===== config.mk =====
export PLATFORM = ihp-sg13g2
export DESIGN_NAME = inst_fetch
export DESIGN_NICKNAME = d
export VERILOG_FILES = /design/src/rtl/inst_fetch.sv
export SDC_FILE = /design/constraint.sdc
export NUM_CORES = 1
export LEC_CHECK = 0
export ABC_AREA = 1
export BUFFER_PORTS_ARGS = -buffer_cell sg13g2_buf_2
export CAP_MARGIN = 10
export CELL_PAD_IN_SITES_DETAIL_PLACEMENT = 0
export CELL_PAD_IN_SITES_GLOBAL_PLACEMENT = 1
export CORE_UTILIZATION = 43
export DETAILED_ROUTE_END_ITERATION = 6
export HOLD_SLACK_MARGIN = 0.06
export PLACE_DENSITY = 0.95
export SYNTH_ARGS = -nofsm -noshare
export SYNTH_HDL_FRONTEND = slang
export SYNTH_SLANG_ARGS = --single-unit

===== constraint.sdc =====
create_clock -name clk -period 5.1 [get_ports clk]
set_input_delay 0.51 -clock clk [delete_from_list [all_inputs] [get_ports clk]]
set_output_delay 0.51 -clock clk [all_outputs]
set_load 0.01 [all_outputs]

===== src/rtl/inst_fetch.sv =====
// Instruction fetch stage: holds the PC, fetches one word at a time over a
// req/ready handshake, and presents the held instruction to the main decoder.
module inst_fetch #(
    parameter logic [31:0] RESET_PC  = 32'h0000_0000,
    parameter logic [5:0]  BUBBLE_OP = 6'b111111
) (
    input  logic        clk,
    input  logic        reset,
    output logic        imem_req,
    output logic [31:0] imem_addr,
    input  logic        imem_ready,
    input  logic [31:0] imem_rdata,
    input  logic        advance,
    input  logic        branch,
    input  logic        zero,
    input  logic        jump,
    output logic [31:0] instr,
    output logic [5:0]  op_code,
    output logic        instr_valid,
    output logic [31:0] pc,
    output logic [31:0] pc_plus4,
    output logic [31:0] retired
);

    typedef enum logic [0:0] {
        FETCH = 1'b0,
        VALID = 1'b1
    } state_t;

    state_t      state_r;
    state_t      state_next_s;
    logic [31:0] pc_r;
    logic [31:0] instr_r;
    logic [31:0] retired_r;
    logic [31:0] pc_plus4_s;
    logic [31:0] branch_off_s;
    logic [31:0] next_pc_s;

    assign pc_plus4_s   = pc_r + 32'd4;
    assign branch_off_s = {{14{instr_r[15]}}, instr_r[15:0], 2'b00};

    // Handshake sequencing: wait for the word, then wait for retirement.
    always_comb begin
        state_next_s = state_r;
        case (state_r)
            FETCH: begin
                if (imem_ready) begin
                    state_next_s = VALID;
                end else begin
                    state_next_s = FETCH;
                end
            end
            VALID: begin
                if (advance) begin
                    state_next_s = FETCH;
                end else begin
                    state_next_s = VALID;
                end
            end
            default: state_next_s = FETCH;
        endcase
    end

    // Next PC selection; jump takes priority over a taken branch.
    always_comb begin
        next_pc_s = pc_plus4_s;
        if (jump) begin
            next_pc_s = {pc_plus4_s[31:28], instr_r[25:0], 2'b00};
        end else if (branch && zero) begin
            next_pc_s = pc_plus4_s + branch_off_s;
        end else begin
            next_pc_s = pc_plus4_s;
        end
    end

    // State, held instruction, PC and retirement counter registers.
    always_ff @(posedge clk) begin
        if (reset) begin
            state_r   <= FETCH;
            pc_r      <= RESET_PC;
            instr_r   <= 32'h0000_0000;
            retired_r <= 32'h0000_0000;
        end else begin
            state_r <= state_next_s;
            if ((state_r == FETCH) && imem_ready) begin
                instr_r <= imem_rdata;
            end
            if ((state_r == VALID) && advance) begin
                pc_r      <= next_pc_s;
                retired_r <= retired_r + 32'd1;
            end
        end
    end

    assign imem_req    = (state_r == FETCH);
    assign imem_addr   = pc_r;
    assign instr       = instr_r;
    assign instr_valid = (state_r == VALID);
    assign op_code     = (state_r == VALID) ? instr_r[31:26] : BUBBLE_OP;
    assign pc          = pc_r;
    assign pc_plus4    = pc_plus4_s;
    assign retired     = retired_r;

endmodule

==> impl_metrics.ini, run 1 <==
[setup_path]
worstPathArrival_ns = 3.53
crit_required_ns = 4.59
critPathKind = flop to primary output
critPathMaxFanout = 8
worst_setup_path_end_kind = primary output
cp-start-kind = flop

[timing]
worst_slew_pin_slew_ns = 0.312
hold_ws_ns = 0.315
final.min_clock_period_ns = 4.04
relSlewSlack = 0.875
final_hold_viol_count = 0
fin_worst_skew_ns = 0.00345
drv_fanout = 1
setup_viol = 0
fmax_mhz = 247
final_max_slew_viol_count = 0
finalSetupTns_ns = 0
rsz0062_at_grt = no
post-route-period-util = 0.793
fin_ws_ns = 1.06

[outcome]
violations = max-fanout violations
status = finished with violations

[route]
routed_wl_um = 27500
wl_per_cell_um = 23.0
ant_nets = 0
drc = 0
vias = 6350
firstDrtPassIters = 4
drtIter0Drc = 304
viasPerCell = 5.32

[power]
power.total_w = 0.00199
pwr-share-clk = 0.352
p_sw_w = 0.000386
power_frac_seq = 0.538
powerDensity_nw_per_um2 = 137
leakagePower_nw = 815
swShare = 0.194
internal_power_w = 0.00160
ir_drop_v = 0.00333
combPwrFrac = 0.110

[synth]
synth_top_cell_area_share = 0.403
ys_warn_count = 1
syn_area_um2 = 11600
synth_cell_type_count = 32
synth.avg_cell_area_um2 = 12.8
syn_inst = 904
yosys.area.top_type = dfrbpq_1
ys_seq_elements = 95
synth.area.top_cells = dfrbpq_1, nand2_1, inv_1
synth-main-ff-cell = dfrbpq_1
yosysMostFrequentCell = inv_1
yosysSeqAreaShare = 0.403
synthTopCellsByCount = inv_1, nand2_1, dfrbpq_1

[floorplanning]
dieWidth_um = 199
tap_cells = 0
io_pins = 207
start_util = 0.435
die_h_um = 199
rows = 43
die-area_um2 = 39600
core_area_um2 = 26600

[final_layout]
diodes = 0
drive_above_1_share = 0.212
final_core_util = 0.548
nNetsFinal = 1233
area_growth_syn_to_layout_pct = 26.0

[cts]
clock_path_buffers = 2
numCtsBuffers = 17
postCtsHoldBufs = 0
clkSlewWorstSetupHoldPaths_ns = 0.03
clock_latency_ns = 0.30
cts.htree.levels = 4
cts-resized-gates = 0
post-cts-setup-buffers = 0
ctsRootBufferMaster = buf_8
cts.sink_count = 95
cts_tree = built

[global_routing]
grt_remaining_overflow = 0
grt_start_max_net_pins = 17
grt_pass1_vias = 6228
grt_pass1_wl_um = 41600
antenna_found_initial = 0
grt_usage = 0.0918

[place]
pre_cts_slack_ns = 1.34
hpwl_um = 22500
port_buffers = 200
gp_congestion = 0.564

[run]
drv_cap = 0

[min_path]
hold_class = flop to flop
-- metrics by stage --
stage | instance area (um^2) | std cells
detailed placement | 13800 | 1175
finish | 14600 | 1193
CTS | 14600 | 1193
floorplan | 12300 | 1003
global route | 14600 | 1193
global placement | 13800 | 1175
-- power groups by stage --
stage | Sequential [W] | Clock (W) | Combinational (W)
after global routing | 0.00107 | 0.000743 | 0.000244
after global placement | 0.00108 | 0 | 0.000215
final | 0.00107 | 0.000700 | 0.000219
after floorplan | 0.00108 | 0 | 0.000134
after CTS | 0.00107 | 0.000715 | 0.000218
after detailed placement | 0.00108 | 0 | 0.000217
-- worst paths after layout --
kind | startpoint | end | slack (ns) | depth (start not counted)
worst min-delay path | retired[30]$_SDFFE_PP0P_ | retired[30]$_SDFFE_PP0P_ | 0.31 | 2
worst max-delay path | imem_addr[2]$_SDFFE_PP0P_ | pc_plus4[30] | 1.06 | 22
worst max register to register | imem_addr[2]$_SDFFE_PP0P_ | imem_addr[31]$_SDFFE_PP0P_ | 1.26 | 30
worst min register to register | retired[30]$_SDFFE_PP0P_ | retired[30]$_SDFFE_PP0P_ | 0.31 | 2
-- routing by layer --
metal,wire (um),global-route usage
Metal2,14400,0.228
Metal3,12200,0.147
Metal4,919,0.000336
Metal5,0,0
-- cells by family after synthesis --
kind of cell / Yosys count / share of synthesized area
AO/OA/AOI/OAI: 171 / 0.146
XOR/XNOR: 42 / 0.0527
buffers and inverters: 216 / 0.121
flip-flops: 95 / 0.403
other: 2 / 0.00126
AND/OR/NAND/NOR: 378 / 0.277
-- state kept, by name (all words and copies together) (netlist names) --
| register | count |
|---|---|
| instr_valid | 1 |
| imem_addr | 30 |
| instr | 32 |
| retired | 32 |
-- area by class of cell --
class                   instances  area, um^2
clock buffers                  17         749
clock inverters                 1        5.44
fillers                      1586       12000
inverters                     145         800
multi-input cells             591        5500
flip-flops and latches         95        4650
tie cells                     101         733
repair buffers                243        2130
-- worst max-delay path, stage by stage, from the launching register on --
cell and delay (ns):
dfrbpq_1 0.27, nand2_2 0.09, nor2_2 0.08, nand2_2 0.08, nor2_2 0.06, nand3_1 0.20
nand3b_1 0.23, nor2_2 0.11, nand3_1 0.15, nand2b_2 0.16, nor2_2 0.11, nand3_1 0.16
nor2_2 0.10, nand2_2 0.07, nor2_2 0.11, nand4_1 0.30, nor3_2 0.19, nand2_2 0.10
nor2_2 0.09, inv_2 0.04, nor3_2 0.12, xor2_1 0.26, buf_2 0.15
-- cell usage in the layout (no fill, tap or decap), types with 38 or more instances in the layout --
cell,Yosys,routed
a21oi_1,70,70
buf_1,64,43
buf_2,0,200
dfrbpq_1,95,95
inv_1,139,140
nand2_1,114,114
nand3_1,39,39
nor2_1,92,92
o21ai_1,73,73
tiehi,1,95
xnor2_1,38,38
No activity file was read; power rests on OpenSTA's default activity.
==> run 2, diff against run 1 <==
--- a/config.mk
+++ b/config.mk
@@ -10,10 +10,10 @@
 export CAP_MARGIN = 10
 export CELL_PAD_IN_SITES_DETAIL_PLACEMENT = 0
 export CELL_PAD_IN_SITES_GLOBAL_PLACEMENT = 1
-export CORE_UTILIZATION = 43
+export CORE_UTILIZATION = 40
 export DETAILED_ROUTE_END_ITERATION = 6
 export HOLD_SLACK_MARGIN = 0.06
-export PLACE_DENSITY = 0.95
+export PLACE_DENSITY = 0.91
 export SYNTH_ARGS = -nofsm -noshare
 export SYNTH_HDL_FRONTEND = slang
 export SYNTH_SLANG_ARGS = --single-unit
==> constraint.sdc (replaced) <==
create_clock -name clk -period 3.81 [get_ports clk]
set_input_delay 0.381 -clock clk [delete_from_list [all_inputs] [get_ports clk]]
set_output_delay 0.381 -clock clk [all_outputs]
set_load 0.01 [all_outputs]
==> impl_metrics.ini, run 2 (synthesized netlist as in run 1, its figures left out) <==
[power]
leakagePower_nw = 911
powerDensity_nw_per_um2 = 182
power.total_w = 0.00266
ir_drop_v = 0.00247

[final_layout]
area_growth_syn_to_layout_pct = 26.4
final_cell_mix = buf_2, inv_1, nand2_1
fin_area_um2 = 14600
final_common_cell = buf_2
nNetsFinal = 1239
diodes = 0
drive_above_1_share = 0.213

[route]
wl_per_cell_um = 23.4
vias = 6456
viasPerCell = 5.38
routed_wl_um = 28000
drc = 0
firstDrtPassIters = 4
ant_nets = 0
drtIter0Drc = 290

[floorplanning]
die_h_um = 205
start_util = 0.410
rows = 44
core_area_um2 = 28200
io_pins = 207
die-area_um2 = 42000
dieWidth_um = 205
tap_cells = 0

[timing]
fmax_mhz = 288
final_max_slew_viol_count = 0
final.min_clock_period_ns = 3.47
post-route-period-util = 0.911
finalSetupTns_ns = 0
drv_fanout = 1
final_hold_viol_count = 0
setup_viol = 0
worst_slew_pin_slew_ns = 0.368
hold_ws_ns = 0.239
relSlewSlack = 0.853
fin_worst_skew_ns = 0.00948

[cts]
cts_tree = built
cts.htree.levels = 4
ctsRootBufferMaster = buf_8
clock_path_buffers = 2
clkSlewWorstSetupHoldPaths_ns = 0.03
clock_latency_ns = 0.31
numCtsBuffers = 17
postCtsHoldBufs = 0
cts.sink_count = 95

[place]
port_buffers = 200
hpwl_um = 23200
gp_congestion = 0.568
place_area_um2 = 13800

[setup_path]
worstPathArrival_ns = 3.09
worst_setup_path_end_kind = primary output
critPathMaxFanout = 6
crit_required_ns = 3.43
critPathKind = flop to primary output
cp-start-kind = flop

[global_routing]
grt_remaining_overflow = 0
grt_usage = 0.0882
antenna_found_initial = 0
grt_pass1_vias = 6329
grt_pass1_wl_um = 42500
grt_start_max_net_pins = 17

[outcome]
status = finished with violations
violations = max-fanout violations

[run]
drv_cap = 0

[min_path]
hold_class = primary input to flop
[run 2: cell types whose count changed in the layout (fill, tap and decap cells not counted), sizes merged]
cell  before  now
buf      260  266
[run 2: critical path, stage by stage, from the launching register on]
cell	delay, ns
dfrbpq_2	0.22
nand2_2	0.08
nor2_2	0.07
nand2_2	0.07
nor2_2	0.06
nand3_1	0.10
nand3b_1	0.17
nor2_2	0.12
nand3_1	0.13
nand2b_2	0.15
nor2_2	0.11
nand3_1	0.14
nor2_2	0.10
nand2_2	0.08
nor2_2	0.11
nand4_1	0.12
buf_2	0.12
nor3_2	0.12
nand2_2	0.09
nor2_2	0.09
inv_2	0.05
nor3_2	0.12
nand2_1	0.10
xnor2_1	0.12
inv_1	0.06
buf_2	0.10
[run 2: per-layer routing]
layer	routed length, um	GRT usage	up-vias	part of all wire
Metal1	-	-	3459	-
Metal2	14600	0.215	2879	0.52
Metal3	12800	0.145	118	0.46
Metal4	589	0	0	0.021
Metal5	0	0	-	0
[run 2: what timing repair did]
action / 4_1_cts / 5_1_grt
setup endpoints to repair: 0 / 9
gates resized for setup: 0 / 1
setup buffers: 0 / 7
[run 2: cell type report]
type	instances	area [um^2]
sequential	95	4660
fill	1713	13600
tie	101	733
clock inverter	1	5.44
inverter	145	800
multi-input combinational	591	5500
clock buffer	17	749
timing repair buffer	249	2170
[run 2: power breakdown]
part / internal [W] / total [W] / switching (W)
Combinational: 0.000113 / 0.000294 / 0.000181
Clock: 0.000629 / 0.000932 / 0.000302
Sequential: 0.00140 / 0.00143 / 0.0000298
Total: 0.00214 / 0.00266 / 0.000513
[run 2: worst paths after layout]
path	slack, ns	depth (start not counted)	from	to
setup / recovery	0.34	25	imem_addr[3]$_SDFFE_PP0P_	pc_plus4[31]
setup reg to reg	0.38	32	imem_addr[3]$_SDFFE_PP0P_	imem_addr[31]$_SDFFE_PP0P_
hold / removal	0.24	3	imem_rdata[17]	instr[17]$_SDFFE_PP0P_
hold reg to reg	0.31	2	retired[31]$_SDFFE_PP0P_	retired[31]$_SDFFE_PP0P_
[run 2: per-stage QoR]
| step | util | setup WS, ns | instances |
|---|---|---|---|
| after floorplan | - | 0.581 | 1003 |
| after global placement | 0.490 | 0.365 | 1174 |
| after detailed placement | 0.490 | 0.177 | 1174 |
| after CTS | 0.517 | 0.00276 | 1192 |
| after global routing | 0.519 | -0.0136 | 1199 |
| final | 0.519 | 0.338 | 1199 |
==> run 3, diff against run 2 <==
--- a/config.mk
+++ b/config.mk
@@ -10,10 +10,10 @@
 export CAP_MARGIN = 10
 export CELL_PAD_IN_SITES_DETAIL_PLACEMENT = 0
 export CELL_PAD_IN_SITES_GLOBAL_PLACEMENT = 1
-export CORE_UTILIZATION = 40
+export CORE_UTILIZATION = 36
 export DETAILED_ROUTE_END_ITERATION = 6
 export HOLD_SLACK_MARGIN = 0.06
-export PLACE_DENSITY = 0.91
+export PLACE_DENSITY = 0.87
 export SYNTH_ARGS = -nofsm -noshare
 export SYNTH_HDL_FRONTEND = slang
 export SYNTH_SLANG_ARGS = --single-unit
==> constraint.sdc (replaced) <==
create_clock -name clk -period 3.16 [get_ports clk]
set_input_delay 0.316 -clock clk [delete_from_list [all_inputs] [get_ports clk]]
set_output_delay 0.316 -clock clk [all_outputs]
set_load 0.01 [all_outputs]
==> impl_metrics.ini, run 3 (synthesized netlist as in run 1, its figures left out) <==
[place]
hpwl_um = 23500
gp_congestion = 0.561
dp.cells = 1189
place_area_um2 = 13900
pre_cts_slack_ns = 0.0114
port_buffers = 200

[route]
drtIter0Drc = 371
wl_per_cell_um = 23.2
drc = 0
ant_nets = 0
routed_wl_um = 30900
vias = 7014
viasPerCell = 5.25
firstDrtPassIters = 4

[setup_path]
cp_slowest_stage_delay_ns = 0.19
crit_required_ns = 2.84
cp_top_family = buffers and inverters
cp-start-kind = flop
critPathKind = flop to primary output
r2r_end = imem_addr[3]$_SDFFE_PP0P_
crit_buf_inv = 32
r2r_start = imem_addr[2]$_SDFFE_PP0P_
critPathMaxFanout = 7
path_common_cell = buf_1
cpMaxStageDelayCell = dfrbpq_2
critPathLaunch = imem_addr[2]$_SDFFE_PP0P_
reg2regPathDepth = 41
worst_setup_path_end_kind = primary output
worstPathArrival_ns = 3.00
rrSetupSlack_ns = -0.06

[global_routing]
grt_usage = 0.0829
grt_pass1_vias = 6645
grt_pass1_wl_um = 43600
grt_remaining_overflow = 0
grt_start_max_net_pins = 17
antenna_found_initial = 0

[final_layout]
instances_no_fill = 1335
fin_area_um2 = 15800
final_core_util = 0.497
final_common_cell = buf_2
final_cell_mix = buf_2, buf_1, inv_1
drive_above_1_share = 0.228
area_growth_syn_to_layout_pct = 36.5
diodes = 0
nNetsFinal = 1375

[power]
powerDensity_nw_per_um2 = 209
leakagePower_nw = 1060
ir_drop_v = 0.00275

[floorplanning]
rows = 47
io_pins = 207
die_h_um = 214
dieWidth_um = 214
core_area_um2 = 31700
start_util = 0.364
tap_cells = 0
die-area_um2 = 45900

[cts]
cts_tree = built
cts.sink_count = 95
clock_path_buffers = 2
ctsRootBufferMaster = buf_8
cts.htree.levels = 4
clock_latency_ns = 0.31
clkSlewWorstSetupHoldPaths_ns = 0.03
numCtsBuffers = 17

[timing]
drv_fanout = 1
rsz0062_at_grt = yes
fin_ws_ns = -0.161
final.min_clock_period_ns = 3.32
fin_worst_skew_ns = 0.0185
worst_slew_pin_slew_ns = 0.366
hold_ws_ns = 0.172
final_hold_viol_count = 0
relSlewSlack = 0.854
setup_viol = 3
post-route-period-util = 1.05
fmax_mhz = 301
final_max_slew_viol_count = 0

[min_path]
whs_path_depth = 3
hold_class = primary input to flop
holdCritStartpoint = imem_rdata[2]
hold_end = instr[2]$_SDFFE_PP0P_

[outcome]
violations = max-fanout violations, negative setup slack
status = finished with violations

[run]
drv_cap = 0
-- run 3: worst reg2reg max path: cells and delay by family, from the launching register on --
kind                   cells  stage delay, ns
buffers and inverters     37            2.52
flip-flops                 1            0.19
XOR/XNOR                   1            0.18
AND/OR/NAND/NOR            2            0.11
AO/OA/AOI/OAI              1            0.05
-- run 3: final cells by class --
cell class | count | area, um^2
flip-flops and latches | 95 | 4660
inverters | 145 | 802
tie cells | 101 | 733
repair buffers | 385 | 3190
clock buffers | 17 | 749
multi-input cells | 591 | 5650
fillers | 1989 | 15900
clock inverters | 1 | 5.44
-- run 3: worst max path at each step --
| stage | end | depth (start not counted) |
|---|---|---|
| after floorplan | imem_addr[31]$_SDFFE_PP0P_ | 32 |
| after global placement | imem_addr[31]$_SDFFE_PP0P_ | 31 |
| after detailed placement | imem_addr[31]$_SDFFE_PP0P_ | 30 |
| after CTS | pc_plus4[31] | 25 |
| after global routing | pc_plus4[3] | 33 |
| final | pc_plus4[3] | 33 |
-- run 3: through the flow --
step / power [W] / TNS [ns]
6_report: 0.00330 / -0.258
4_1_cts: 0.00325 / 0
5_1_grt: 0.00342 / -1.88
3_5_place_dp: 0.00210 / 0
2_1_floorplan: 0.00196 / -0.0690
3_3_place_gp: 0.00209 / 0
-- run 3: power breakdown --
group          internal, W  switching [W]
registers          0.00169      0.0000350
logic             0.000180       0.000252
clock network     0.000759       0.000378
total              0.00263       0.000665
-- run 3: per-layer routing --
layer | part of all wire | wire length [um] | track usage | vias up
Metal1 | - | - | - | 3718
Metal2 | 0.51 | 15800 | 0.196 | 3106
Metal3 | 0.44 | 13700 | 0.140 | 179
Metal4 | 0.043 | 1340 | 0.000578 | 11
Metal5 | 0.0027 | 84 | 0 | -
-- run 3: timing repair --
item | CTS | global route
hold buffers | 0 | 0
setup buffers | 12 | 119
setup endpoints to repair | 5 | 13
gates cloned | 0 | 0
pin swaps | 5 | 32
gates resized for setup | 1 | 51
